### src/rtl/common.svh
// Shared compile-time definitions for the memory subsystem.
`ifndef COMMON_SVH
`define COMMON_SVH
`define DATA_WIDTH 32
`endif

### src/rtl/mem_pkg.sv
// mem_pkg: types and constants shared by the memory arbiter and its helpers.
//   arb_state_t : arbiter sequencer states
//   mem_req_t   : latched single transaction (address, direction, write data)
//   FIFO_ADDR   : address the memory map decodes as the write-only output FIFO
`include "common.svh"

package mem_pkg;

  localparam int DATA_W = `DATA_WIDTH;

  localparam logic [31:0] FIFO_ADDR = 32'hFFFF_FFFF;

  typedef enum logic [2:0] {
    IDLE,
    ADDR,
    READ,
    WAIT,
    RESP
  } arb_state_t;

  typedef struct packed {
    logic [31:0]       addr;
    logic              write;
    logic [DATA_W-1:0] wdata;
  } mem_req_t;

endpackage

### src/rtl/mem_arbiter_rr_pick2.sv
// rr_pick2: combinational two-way round-robin select.
//   req_i      [1:0] in   request vector (bit 0 = m0, bit 1 = m1)
//   last_gnt_i       in   requester granted last (0 = m0, 1 = m1)
//   gnt_o      [1:0] out  one-hot grant, all zero when nothing requests
module rr_pick2 (
  input  logic [1:0] req_i,
  input  logic       last_gnt_i,
  output logic [1:0] gnt_o
);

  always_comb begin
    gnt_o = 2'b00;
    if (req_i == 2'b11) begin
      // Contention: favour whoever did not win last time.
      gnt_o = last_gnt_i ? 2'b01 : 2'b10;
    end else begin
      gnt_o = req_i;
    end
  end

endmodule

### src/rtl/mem_arbiter.sv
// mem_arbiter: two-requester arbiter and sequencer in front of the memory map
// (BRAM with 1-cycle synchronous read + write-only output FIFO).
//   clk, rst                      clock, synchronous active-high reset
//   m0_* / m1_*                   req/addr/write/wdata in, ack/rdata/err out
//                                 (m0 = loader/debug, m1 = CPU data port)
//   mm_addr, mm_write, mm_wdata   drive the memory map CPU-side interface
//   mm_rdata, mm_invalid          read data and address-decode error from map
//   fifo_full                     output FIFO full flag
module mem_arbiter
  import mem_pkg::*;
#(
  parameter logic [31:0] FIFO_ADDR = mem_pkg::FIFO_ADDR,
  parameter int          STALL_MAX = 255,
  parameter int          STALL_W   = 8
) (
  input  logic              clk,
  input  logic              rst,
  input  logic              m0_req,
  input  logic [31:0]       m0_addr,
  input  logic              m0_write,
  input  logic [DATA_W-1:0] m0_wdata,
  output logic              m0_ack,
  output logic [DATA_W-1:0] m0_rdata,
  output logic              m0_err,
  input  logic              m1_req,
  input  logic [31:0]       m1_addr,
  input  logic              m1_write,
  input  logic [DATA_W-1:0] m1_wdata,
  output logic              m1_ack,
  output logic [DATA_W-1:0] m1_rdata,
  output logic              m1_err,
  output logic [31:0]       mm_addr,
  output logic              mm_write,
  output logic [DATA_W-1:0] mm_wdata,
  input  logic [DATA_W-1:0] mm_rdata,
  input  logic              mm_invalid,
  input  logic              fifo_full
);

  localparam logic [STALL_W-1:0] CNT_LAST = STALL_W'(STALL_MAX - 1);

  arb_state_t          state_q, state_d;
  logic                last_gnt_q, last_gnt_d;
  logic                owner_q, owner_d;
  mem_req_t            req_q, req_d;
  logic [STALL_W-1:0]  cnt_q, cnt_d;
  logic [DATA_W-1:0]   rdata_q, rdata_d;
  logic                err_q, err_d;

  logic [1:0]          gnt;
  logic [31:0]         mm_addr_c;
  logic                mm_write_c;
  logic [DATA_W-1:0]   mm_wdata_c;
  logic                resp_c;

  rr_pick2 u_pick (
    .req_i      ({m1_req, m0_req}),
    .last_gnt_i (last_gnt_q),
    .gnt_o      (gnt)
  );

  always_comb begin
    state_d    = state_q;
    last_gnt_d = last_gnt_q;
    owner_d    = owner_q;
    req_d      = req_q;
    cnt_d      = cnt_q;
    rdata_d    = rdata_q;
    err_d      = err_q;
    mm_addr_c  = '0;
    mm_write_c = 1'b0;
    mm_wdata_c = '0;

    case (state_q)
      IDLE: begin
        if (|gnt) begin
          owner_d = gnt[1];
          if (gnt[1]) begin
            req_d.addr  = m1_addr;
            req_d.write = m1_write;
            req_d.wdata = m1_wdata;
          end else begin
            req_d.addr  = m0_addr;
            req_d.write = m0_write;
            req_d.wdata = m0_wdata;
          end
          rdata_d = '0;
          err_d   = 1'b0;
          cnt_d   = '0;
          state_d = ADDR;
        end
      end

      ADDR: begin
        mm_addr_c  = req_q.addr;
        mm_wdata_c = req_q.wdata;
        if (mm_invalid) begin
          err_d   = 1'b1;
          state_d = RESP;
        end else if (req_q.addr == FIFO_ADDR && !req_q.write) begin
          // The FIFO has no read side.
          err_d   = 1'b1;
          state_d = RESP;
        end else if (req_q.write) begin
          if (req_q.addr == FIFO_ADDR && fifo_full) begin
            cnt_d   = '0;
            state_d = WAIT;
          end else begin
            mm_write_c = 1'b1;
            state_d    = RESP;
          end
        end else begin
          state_d = READ;
        end
      end

      READ: begin
        // BRAM output is valid one cycle after the address was presented.
        mm_addr_c = req_q.addr;
        rdata_d   = mm_rdata;
        state_d   = RESP;
      end

      WAIT: begin
        cnt_d = cnt_q + 1'b1;
        if (!fifo_full) begin
          // Go back through ADDR so the write is issued exactly once.
          state_d = ADDR;
        end else if (cnt_q == CNT_LAST) begin
          err_d   = 1'b1;
          state_d = RESP;
        end
      end

      RESP: begin
        last_gnt_d = owner_q;
        state_d    = IDLE;
      end

      default: state_d = IDLE;
    endcase
  end

  always_ff @(posedge clk) begin
    if (rst) begin
      state_q    <= IDLE;
      last_gnt_q <= 1'b1;
      owner_q    <= 1'b0;
      req_q      <= '0;
      cnt_q      <= '0;
      rdata_q    <= '0;
      err_q      <= 1'b0;
    end else begin
      state_q    <= state_d;
      last_gnt_q <= last_gnt_d;
      owner_q    <= owner_d;
      req_q      <= req_d;
      cnt_q      <= cnt_d;
      rdata_q    <= rdata_d;
      err_q      <= err_d;
    end
  end

  // Outputs are masked while rst is high so an abandoned transaction cannot
  // write or acknowledge during the reset cycle itself.
  assign resp_c   = (state_q == RESP) && !rst;

  assign m0_ack   = resp_c && !owner_q;
  assign m1_ack   = resp_c &&  owner_q;
  assign m0_rdata = m0_ack ? rdata_q : '0;
  assign m1_rdata = m1_ack ? rdata_q : '0;
  assign m0_err   = m0_ack && err_q;
  assign m1_err   = m1_ack && err_q;

  assign mm_addr  = rst ? '0 : mm_addr_c;
  assign mm_write = mm_write_c && !rst;
  assign mm_wdata = rst ? '0 : mm_wdata_c;

endmodule

### config.mk
export PLATFORM = asap7
export DESIGN_NAME = mem_arbiter
export DESIGN_NICKNAME = d
export VERILOG_FILES = /design/src/rtl/mem_pkg.sv /design/src/rtl/mem_arbiter_rr_pick2.sv /design/src/rtl/mem_arbiter.sv
export VERILOG_INCLUDE_DIRS = /design/src /design/src/rtl
export SDC_FILE = /design/constraint.sdc
export NUM_CORES = 1
export LEC_CHECK = 0
export ABC_AREA = 1
export BUFFER_PORTS_ARGS = -buffer_cell BUFx2_ASAP7_75t_R
export CORE_MARGIN = 1
export CORE_UTILIZATION = 45
export CORNER = BC
export DETAILED_ROUTE_END_ITERATION = 6
export HOLD_SLACK_MARGIN = 12.0
export PLACE_DENSITY_LB_ADDON = 0.15
export SKIP_CTS_REPAIR_TIMING = 1
export SKIP_LAST_GASP = 1
export SLEW_MARGIN = 20
export SYNTH_ARGS = -nofsm -noshare
export SYNTH_HDL_FRONTEND = slang
export SYNTH_HIERARCHICAL = 1
export SYNTH_MINIMUM_KEEP_SIZE = 0
export SYNTH_SLANG_ARGS = --single-unit
### constraint.sdc
# times in ps, capacitances in fF
create_clock -name clk -period 490 [get_ports clk]
set_clock_uncertainty 5 [all_clocks]
set_input_delay 0 -clock clk [delete_from_list [all_inputs] [get_ports clk]]
set_output_delay 0 -clock clk [all_outputs]
set_load 1 [all_outputs]
Word level (Yosys, flattened, before mapping)
Cells that the tools add are included.
{"block": "word_totals", "wordCells": 83, "regBits": 111, "input_bits": 168}
{"block": "op_classes", "reduce_logical": 21, "n_eq_ne": 16, "mux": 36, "add_sub_neg": 1}
{"operator": "2-to-1 mux 32 bit", "n": 7}
{"operator": "2-to-1 mux 65 bit", "n": 1}
{"operator": "case mux 32 bit (2 select lines)", "n": 1}
{"operator": "2-to-1 mux 8 bit", "n": 5}
{"operator": "== test 32 bit, second input constant", "n": 1}
{"operator": "case mux 8 bit (3 select lines)", "n": 1}
{"operator": "2-to-1 mux 3 bit", "n": 7}
{"operator": "inequality test 2 bit, second input constant", "n": 7}
{"operator": "case mux 3 bit (4 select lines)", "n": 1}
{"operator": "2-to-1 mux 1 bit", "n": 10}
{"operator": "adder 8 x 1 -> 8 bit, second input constant", "n": 1}
{"operator": "== test 8 bit, second input constant", "n": 1}
{"operator": "logical AND 1 bit", "n": 8}
{"operator": "== test 3 x 2 -> 1 bit, second input constant", "n": 2}
{"operator": "inequality test 3 bit, second input constant", "n": 2}
{"operator": "AND reduction 2 bit", "n": 3}
{"operator": "AND reduction 6 bit", "n": 1}
{"operator": "AND reduction 5 bit", "n": 1}
{"operator": "2-to-1 mux 2 bit", "n": 2}
{"operator": "OR reduction 2 bit", "n": 2}
{"operator": "== test 3 x 1 -> 1 bit, second input constant", "n": 1}
{"operator": "== test 3 bit, second input constant", "n": 1}
{"operator": "zero test 1 bit", "n": 3}
{"operator": "zero test 3 bit", "n": 1}
{"operator": "4 further kinds", "n": 4}

Logic depth before layout (Yosys ltp)
Gate-level depths: netlist (run 1).
{"block": "logic_depth", "ltp_word": 8, "depth_mapped": 9, "mapped_depth_nobuf": 9}

Hierarchy
Netlist (run 1), hierarchy kept.
{"mod": "mem_arbiter", "instances": 1, "seq_area_each_um2": 32.368, "area_each_um2": 99.640, "cells_each": 869}
{"mod": "rr_pick2", "instances": 1, "seq_area_each_um2": 0.000, "area_each_um2": 0.408, "cells_each": 5}

Worst setup path after synthesis (run 1)
No wires, ideal clock.
{"block": "synth_path", "path_type": "reg-to-reg", "start": "register last_gnt_q", "end": "register req_q[10] (netlist name)", "n_path_buf": 2, "path_slack_ps": 288.6, "t_arrival_ps": 181.2, "period_less_slack_ps": 201.4, "t_required_ps": 469.8, "path_stages_with_launch": 9, "cell_sequence": "DFFHQNx1 > INVx1 > AOI21x1 > INVx1 > BUFx2 > BUFx2 > AOI21x1 > NAND2x1 > OA211x2"}
{"block": "synth_between", "elab_chain_len": 4, "elab_cells_between_ends": 5, "classes_between": "3 x mux; 2 x reduce/logical"}
{"item": "start: declaration", "line_no": "mem_arbiter.sv:43", "text": "logic last_gnt_q, last_gnt_d;"}
{"item": "start signal: assignment", "line_no": "mem_arbiter.sv:155", "text": "last_gnt_q <= last_gnt_d;"}
{"item": "2-to-1 mux 2 bit *", "line_no": "mem_arbiter_rr_pick2.sv:15", "text": "gnt_o = last_gnt_i ? 2'b01 : 2'b10;"}
{"item": "2-to-1 mux 2 bit *", "line_no": "mem_arbiter_rr_pick2.sv:13", "text": "if (req_i == 2'b11) begin"}
{"item": "net gnt[1]", "line_no": "mem_arbiter.sv:50", "text": "logic [1:0] gnt;"}
{"item": "OR reduction 2 bit", "line_no": "mem_arbiter.sv:76", "text": "if (|gnt) begin"}
{"item": "AND reduction 2 bit (no line)"}
{"item": "end signal: assignment", "line_no": "mem_arbiter.sv:157", "text": "req_q <= req_d;"}
{"item": "end: declaration", "line_no": "mem_arbiter.sv:45", "text": "mem_req_t req_q, req_d;"}
Mark *: on every way through the listed nets, which the timed path passes. The rest lies on a longest branch.
A chain may end at the register's enable or synchronous reset.

Final worst setup path (run 1)
{"block": "layout_path", "start": "register last_gnt_q", "end": "register err_q"}
{"block": "layout_between", "elab_chain_len": 5}
{"item": "2-to-1 mux 2 bit", "line_no": "mem_arbiter_rr_pick2.sv:15"}
{"item": "2-to-1 mux 2 bit", "line_no": "mem_arbiter_rr_pick2.sv:13"}
{"item": "net gnt[1]", "line_no": "mem_arbiter.sv:50"}
{"item": "OR reduction 2 bit", "line_no": "mem_arbiter.sv:76"}
{"item": "inequality test 2 bit (no line)"}
{"item": "AND reduction 5 bit (no line)"}
{"item": "end signal: assignment", "line_no": "mem_arbiter.sv:160", "text": "err_q <= err_d;"}
{"item": "end: declaration", "line_no": "mem_arbiter.sv:48", "text": "logic err_q, err_d;"}
The timed path passes the listed nets, and every way through them passes these cells.

==> flow_summary.ini, run 1 <==
[outcome]
status = finished, violations left
violations = negative hold slack

[synth]
avgSynthCellArea_um2 = 0.114
synth_top_area_share_pct = 32.4
synth.distinct_cells = 26
yosys_register_bits = 111
yosysSeqAreaShare_pct = 32.4
synthFlopType = DFFHQNx1
syn_area_um2 = 100
ys_warn_count = 33
synthArstFlopShare_pct = 0
synth_most_common_cell = AND2x2
netlist_top_cells_area = DFFHQNx1 (32%), AND2x2 (15%), AOI21x1 (9.4%), OA211x2 (7.6%), NAND2x1 (7.4%)
syn_inst = 874
syn_nets = 1042
yosys.area.top_type = DFFHQNx1
netlist_top_cells_count = AND2x2 (166), INVx1 (118), DFFHQNx1 (111)

[sta]
max_slew_margin_pct = 32.1
final.min_clock_period_ps = 367
finalHoldViolations = 45
tightest_slew_ps = 217
rsz0062_at_grt = no
setup_viol = 0
fin_crit_sh_pct = 74.9
drv_slew = 0
tns_ps = 0
layout_setup_ws_ps = 123
clock.fmax_mhz = 2720
hold_ws_ps = -21.9

[clock_network]
cts_made_buffers = 9
cts_tree = done
ctsHtreeMaxLevel = 3
clockBufferDepth = 2
insertion_delay_ps = 51
cts.reportedPaths.clkPinSlew_ps = 26
cts_root_buf = BUFx4
cts.sinks = 111

[cells_and_area]
finalNonFillerCells = 1489
area_growth_pct = 41.0
final_util_pct = 65.2
final_area_um2 = 141
multi_input_area_um2 = 57.1
fill_cells = 1175
antenna_cells = 0
drive_above_1_share_pct = 59.7
regArea_um2 = 32.4
nets = 1544

[floorplan]
fp-row-count = 54
die_area_um2 = 286
die_w_um = 16.9
die_h_um = 16.9
ios = 301
coreArea_um2 = 217
start_util_pct = 46.2

[setup_path]
cp_num_buf_inv = 3
cp_slowest_stage_delay_ps = 54
required_ps = 525
critical_path_class = register to register
cp-end-kind = register
crit_path_start_kind = register
arrival_ps = 403
crit_fanout = 133
path_depth = 10
r2r_cells = 10
crit_chain = INVx1 -> AOI21x1 -> BUFx3 -> NOR2x1 -> NOR2x2 -> BUFx6f -> NOR2x2 -> AOI211x1 -> OAI21x1 -> AOI21x1
rrSetupSlack_ps = 123
cpLargestDelayFamily = simple AND/OR/NAND/NOR gates
slowest_stage = NOR2x2

[pwr]
powerDensity_nw_per_um2 = 8650
p_seq_share_pct = 39.4
sw_frac_of_total_pct = 34.7
power.total_mw = 1.22
ir_drop_mv = 3.96
power_switching_uw = 423
comb_power_share_pct = 42.6
p_leak_nw = 91.8
p_int_uw = 798
clkPwrFrac_pct = 18.0

[placement]
post-place-ws_ps = 148
port_buffers = 300
dp_hpwl_um = 1710
placed_area_um2 = 121
gp_congestion = 0.540
placedCellCount = 1222

[detailed_routing]
post-route-drc-count = 0
first_pass_iters = 4
ant_nets = 0
drtIter0Drc = 193
wl_um = 2530
avgRoutedWirePerCell_um = 1.70
vias = 9068
vias_per_cell = 6.09

[hold_path]
hold_class = primary input to register
whs_path_depth = 4

[grt]
grt_usage_pct = 9.55
grt_start_max_net_pins = 134
overflow = 0
grt_pass1_vias = 7344
grt_pass1_wl_um = 3560

[run]
max_cap_violations = 0
==> cells by family after synthesis <==
family / Yosys count / synth area share (%)
compound gates: 203 / 23.9
flops: 111 / 32.4
buf+inv: 190 / 10.6
xor+xnor: 4 / 0.641
simple gates: 366 / 32.5
==> power by group through the flow <==
stage	Sequential, mW	Combinational, mW	Clock (mW)
global route	0.485	0.543	0.231
global placement	0.496	0.433	0
finish	0.481	0.520	0.219
detailed placement	0.496	0.435	0
floorplan	0.493	0.371	0
CTS	0.481	0.436	0.222
==> flip-flops by register name, indices dropped and copies added, names as in the netlist <==
| register | count |
|---|---|
| owner_q | 1 |
| rdata_q | 32 |
| state_q | 3 |
| last_gnt_q | 1 |
| err_q | 1 |
| req_q | 65 |
| cnt_q | 8 |
==> placed cells by master (no fill, tap or decap), drive strengths merged <==
cell type	n
NAND2	86
BUF	569
DFFHQN	111
NOR2	35
AO22	32
AO21	11
AND4	2
OAI21	11
AOI211	2
OR2	2
OA21	1
XOR2	4
INV	128
NOR3	2
OR4	1
AND2	166
AND3	72
OA211	65
AOI21	81
==> final cells by class <==
type                            count  share of cell area (%)
Multi-Input combinational cell    573                    40.5
Timing Repair Buffer              557                    28.9
Sequential cell                   111                    22.9
Inverter                          124                    3.93
Tap cell                          108                    2.23
Clock buffer                       12                    1.21
Clock inverter                      4                   0.279
==> path summary, 6_finish.rpt <==
| kind | from | to |
|---|---|---|
| worst min register to register | last_gnt_q | last_gnt_q |
| worst min-delay path | m0_wdata[19] | req_q[19] |
| worst max-delay path | last_gnt_q | err_q |
| worst max register to register | last_gnt_q | err_q |
==> per-layer routing <==
| metal | vias up | track usage [%] | wire length (µm) |
|---|---|---|---|
| M2 | 4561 | 22.5 | 976 |
| M4 | 149 | 4.98 | 320 |
| M1 | 3821 | - | - |
| M7 | - | 0 | 0 |
| M5 | 0 | 3.99 | 140 |
| M3 | 537 | 15.9 | 1100 |
| M6 | 0 | 0 | 0 |
==> worst reg2reg max path: cells and delay by family (launching register included) <==
kind | cells | stage delay, ps
simple gates | 3 | 160
buf+inv | 3 | 90
flops | 1 | 44
compound gates | 4 | 57
No activity file was read; power rests on OpenSTA's default activity.
==> run 2, diff against run 1 <==
clock period = 310 ps   (was 490 ps; I/O delays follow)
==> run 2 against run 1 <==
- the flow still finishes with violations (negative hold slack)
- largest power group unchanged
- critical path type is now register to output pin
- cell count is 0.47% higher
- critical path depth decreased by 5
- largest cell class unchanged
- critical endpoint is now m1_rdata[4]
- clock power increased by 83%
- worst hold slack worse by 0.14 ps
- total power up 62%
==> flow_summary.ini, run 2 (synthesis results as in run 1) <==
[grt]
gr-max-usage-layer = M2
grtUsagem3_pct = 15.9
grt_use_m2_pct = 22.7
grt_pass1_vias = 7457
grt_start_max_net_pins = 133
use_m4_pct = 5.13
grt_pass1_wl_um = 3600
overflow = 0
grt_usage_pct = 9.67

[clock_network]
cts_tree = done
cts_root_buf = BUFx4
cts.sinks = 111
ctsHtreeMaxLevel = 3
clockBufferDepth = 2
insertion_delay_ps = 53
cts_made_buffers = 9
cts.reportedPaths.clkPinSlew_ps = 25

[setup_path]
rrSetupSlack_ps = 38
cp_slowest_stage_delay_ps = 79
critical_path_class = register to output pin
arrival_ps = 272
crit_path_start_kind = register
crit_path_frequent_cell = AND3x1
crit_fanout = 34
required_ps = 305
cp-end-kind = output pin
slowest_stage = AND3x1
crit_chain = INVx2 -> AND3x1 -> AND3x1 -> AND2x2 -> BUFx2

[sta]
rsz0062_at_grt = no
tns_ps = 0
drv_slew = 0
layout_setup_ws_ps = 33.5
max_slew_margin_pct = 49.4
hold_ws_ps = -22.1
final.min_clock_period_ps = 277
tightest_slew_ps = 162
setup_viol = 0
finalHoldViolations = 44
clock.fmax_mhz = 3620
fin_crit_sh_pct = 89.2

[placement]
port_buffers = 300
post-place-ws_ps = 70.5
placedCellCount = 1229
placed_area_um2 = 121
gp_congestion = 0.555
dp_hpwl_um = 1760

[detailed_routing]
drtIter0Drc = 167
post-route-drc-count = 0
first_pass_iters = 4
avgRoutedWirePerCell_um = 1.69
ant_nets = 0
wl_um = 2520
vias_per_cell = 6.07
vias = 9079

[cells_and_area]
area_growth_pct = 42.1
nets = 1551
drive_above_1_share_pct = 59.9
largestRegisters = req_q: 65 flops, rdata_q: 32 flops, cnt_q: 8 flops
antenna_cells = 0
regMostFlops = req_q
layout_commonest_cell = BUFx2
finalNonFillerCells = 1496
final_area_um2 = 142
largest_reg_flops = 65
final_cell_mix = BUFx2 (551), AND2x2 (166), INVx1 (116)

[outcome]
status = finished, violations left
violations = negative hold slack

[hold_path]
hold_class = primary input to register

[pwr]
clkPwrFrac_pct = 20.3
p_leak_nw = 92.9
comb_power_share_pct = 41.1
ir_drop_mv = 6.19
power_switching_uw = 672
powerDensity_nw_per_um2 = 13900
sw_frac_of_total_pct = 34.0
p_seq_share_pct = 38.6
p_int_mw = 1.30

[floorplan]
ios = 301
die_h_um = 16.9
die_area_um2 = 286
coreArea_um2 = 217
start_util_pct = 46.2
die_w_um = 16.9
fp-row-count = 54

[run]
max_cap_violations = 0
-- run 2: cell types whose count changed in the layout (fill, tap and decap cells not counted) --
| cell | delta |
|---|---|
| BUFx24 | +1 |
| INVx5 | -1 |
| BUFx12 | +1 |
| BUFx3 | +6 |
| BUFx4f | -1 |
| BUFx6f | +1 |
-- run 2: cell type report --
cell class	count	area (µm²)
tap	108	3.15
multi-input combinational	573	57.1
sequential	111	32.4
timing repair buffer	564	41.5
clock buffer	13	2.26
fill	1216	74.3
clock inverter	3	0.292
inverter	124	5.54
-- run 2: worst max-delay path, delay by kind of cell (launching register included) --
family	cells	cell delay [ps]
buffers and inverters	2	28
flip-flops	1	50
AND/OR/NAND/NOR	3	131
-- run 2: stage by stage --
stage	utilization, %	power [mW]
after floorplan	-	1.37
after global placement	56.1	1.46
after detailed placement	56.1	1.47
after CTS	57.2	1.85
after global routing	65.7	2.04
final	65.7	1.97
-- run 2: routing by layer --
layer | vias up | wire, µm
M7 | - | 0
M6 | 0 | 0
M5 | 0 | 146
M4 | 158 | 334
M3 | 536 | 1100
M2 | 4550 | 939
M1 | 3835 | -
-- run 2: path summary, 6_finish.rpt --
check          startpoint           to  cells past startpoint
max            state_q[2]  m1_rdata[4]                      5
min          m0_wdata[14]    req_q[14]                      4
max reg2reg    last_gnt_q     req_q[6]                     10
min reg2reg    last_gnt_q   last_gnt_q                      1
-- run 2: power by group through the flow --
stage	Clock, mW	Combinational (mW)	Sequential [mW]
6_report	0.401	0.810	0.761
3_5_place_dp	0	0.685	0.784
4_1_cts	0.405	0.686	0.761
5_1_grt	0.418	0.854	0.767
2_1_floorplan	0	0.587	0.780
3_3_place_gp	0	0.681	0.784
==> run 3, diff against run 2 <==
ABC_AREA = 0   (was 1)
ABC_CLOCK_PERIOD_IN_PS = 310   (was not set)
==> run 3 against run 2 <==
- the run still ends with negative hold slack unresolved
- count of clock-buffer cells in the layout did not move
- cell area shrank 5.2%
- routed wire length is 4.2% lower
- register-to-register slack got worse by 15 ps
- critical path type unchanged
- worst hold slack got worse by 7.4 ps
- area after synthesis decreased by 5.6%
- cell count is 9.8% lower
- sequential share of layout area rose by 1.3 points
==> flow_summary.ini, run 3 <==
[outcome]
status = finished, violations left
violations = negative hold slack

[synth]
yosysSeqAreaShare_pct = 34.3
synthFlopType = DFFHQNx1
synth_most_common_cell = NOR2x1
netlist_top_cells_area = DFFHQNx1 (34%), AOI211x1 (12%), NOR2x1 (12%), NAND2x1 (9.4%), OA211x2 (8.6%)
synthArstFlopShare_pct = 0
yosys_register_bits = 111
syn_area_um2 = 94.4
synth_top_area_share_pct = 34.3
synth.distinct_cells = 29
yosys.area.top_type = DFFHQNx1
syn_inst = 755
avgSynthCellArea_um2 = 0.125
syn_nets = 923
netlist_top_cells_count = NOR2x1 (132), DFFHQNx1 (111), NAND2x1 (101)
ys_warn_count = 33

[clock_network]
cts.reportedPaths.clkPinSlew_ps = 24
cts_tree = done
ctsHtreeMaxLevel = 3
cts_root_buf = BUFx4
insertion_delay_ps = 50
cts_made_buffers = 9
clockBufferDepth = 2
cts.sinks = 111

[detailed_routing]
wl_um = 2420
post-route-drc-count = 0
first_pass_iters = 3
ant_nets = 0
avgRoutedWirePerCell_um = 1.79
drtIter0Drc = 214
vias = 8552
vias_per_cell = 6.33

[sta]
tightest_slew_ps = 226
finalHoldViolations = 72
setup_viol = 0
max_slew_margin_pct = 29.5
fin_crit_sh_pct = 94.2
rsz0062_at_grt = no
tns_ps = 0
drv_slew = 0
final.min_clock_period_ps = 292
hold_ws_ps = -29.5
clock.fmax_mhz = 3420

[setup_path]
crit_path_start_kind = register
required_ps = 305
arrival_ps = 287
crit_chain = INVx1 -> AND3x2 -> OAI21x1 -> BUFx3 -> NOR2x1 -> BUFx2
slowest_stage = AND3x2
crit_fanout = 32
cp_num_buf_inv = 3
critical_path_class = register to output pin
cp_slowest_stage_delay_ps = 62
cp-end-kind = output pin
cpLargestDelayFamily = simple AND/OR/NAND/NOR gates

[floorplan]
die_w_um = 16.5
die_area_um2 = 272
ios = 301
start_util_pct = 45.8
fp-row-count = 53
coreArea_um2 = 206
die_h_um = 16.5

[placement]
gp_congestion = 0.559
placed_area_um2 = 116
port_buffers = 300
dp_hpwl_um = 1640

[pwr]
powerDensity_nw_per_um2 = 11900
ir_drop_mv = 4.19
p_leak_nw = 77.6

[hold_path]
hold_class = primary input to register

[grt]
grt_start_max_net_pins = 73
gr-max-usage-layer = M2
grt_usage_pct = 9.55
grtUsagem3_pct = 16.7
use_m4_pct = 5.37
overflow = 0
grt_pass1_vias = 6987
grt_pass1_wl_um = 3360
grt_use_m2_pct = 21.4

[cells_and_area]
drive_above_1_share_pct = 51.8
largestRegisters = req_q: 65 flops, rdata_q: 32 flops, cnt_q: 8 flops
regArea_um2 = 32.4
regMostFlops = req_q
area_growth_pct = 42.7
nets = 1408
largest_reg_flops = 65
final_area_um2 = 135
layout_commonest_cell = BUFx2
multi_input_area_um2 = 53.8
final_cell_mix = BUFx2 (526), NOR2x1 (132), DFFHQNx1 (111)
antenna_cells = 0
fill_cells = 1136

[run]
max_cap_violations = 0
-- run 3: changes by cell type after synthesis, sizes merged, moves of 40 or more --
| cell | previous run | this run |
|---|---|---|
| AOI211 | 2 | 67 |
| AND2 | 166 | 2 |
| AOI21 | 81 | 34 |
| AND3 | 72 | 7 |
| OR3 | 0 | 40 |
| NOR2 | 35 | 132 |
| INV | 124 | 78 |
-- run 3: layout make-up --
cell class | count | area share, %
inverters | 78 | 2.54
well taps | 106 | 2.29
clock inverters | 2 | 0.130
repair buffers | 540 | 29.5
multi-input cells | 500 | 39.9
flip-flops and latches | 111 | 24.0
clock buffers | 13 | 1.59
-- run 3: power breakdown --
part,internal (mW),switching [mW],total (mW)
Combinational,0.250,0.258,0.508
Sequential,0.649,0.0690,0.718
Clock,0.190,0.186,0.376
Total,1.09,0.514,1.60
-- run 3: stage by stage --
step                power (mW)  setup WS, ps  instances  hold WS, ps  util, %
CTS                       1.53          21.5       1123        -43.8     57.3
finish                    1.60          18.0       1350        -29.5     65.3
floorplan                 1.07          54.0        755        0.173        -
detailed placement        1.17          38.2       1108         13.5     56.2
global route              1.65          4.07       1350        -31.7     65.3
global placement          1.17          40.2       1108         13.1     56.2
-- run 3: tightest hold or removal path, stage by stage --
cell and delay (ps):
BUFx2 10, INVx1 4, OA211x2 18, AOI211x1 7
-- run 3: kinds of logic after synthesis --
family / share of synthesized area (%)
buffers and inverters: 8.80
DFF: 34.3
and+or+nand+nor: 28.8
AOI/OAI and AO/OA: 27.9
xor gates and xnor gates: 0.170
-- run 3: final timing paths --
kind	start	depth (start not counted)	slack [ps]	end
max	state_q[1]	6	18	mm_addr[29]
min	m0_wdata[11]	4	-29	req_q[11]
max reg2reg	last_gnt_q	9	22	req_q[29]
min reg2reg	req_q[5]	1	37	req_q[5]
-- run 3: metal layers --
layer | up-vias | part of all wire (%) | wire length [µm]
M3 | 540 | 45 | 1090
M6 | 0 | 0 | 0
M5 | 2 | 5.8 | 141
M1 | 3519 | - | -
M7 | - | 0 | 0
M4 | 160 | 13 | 310
M2 | 4331 | 36 | 878
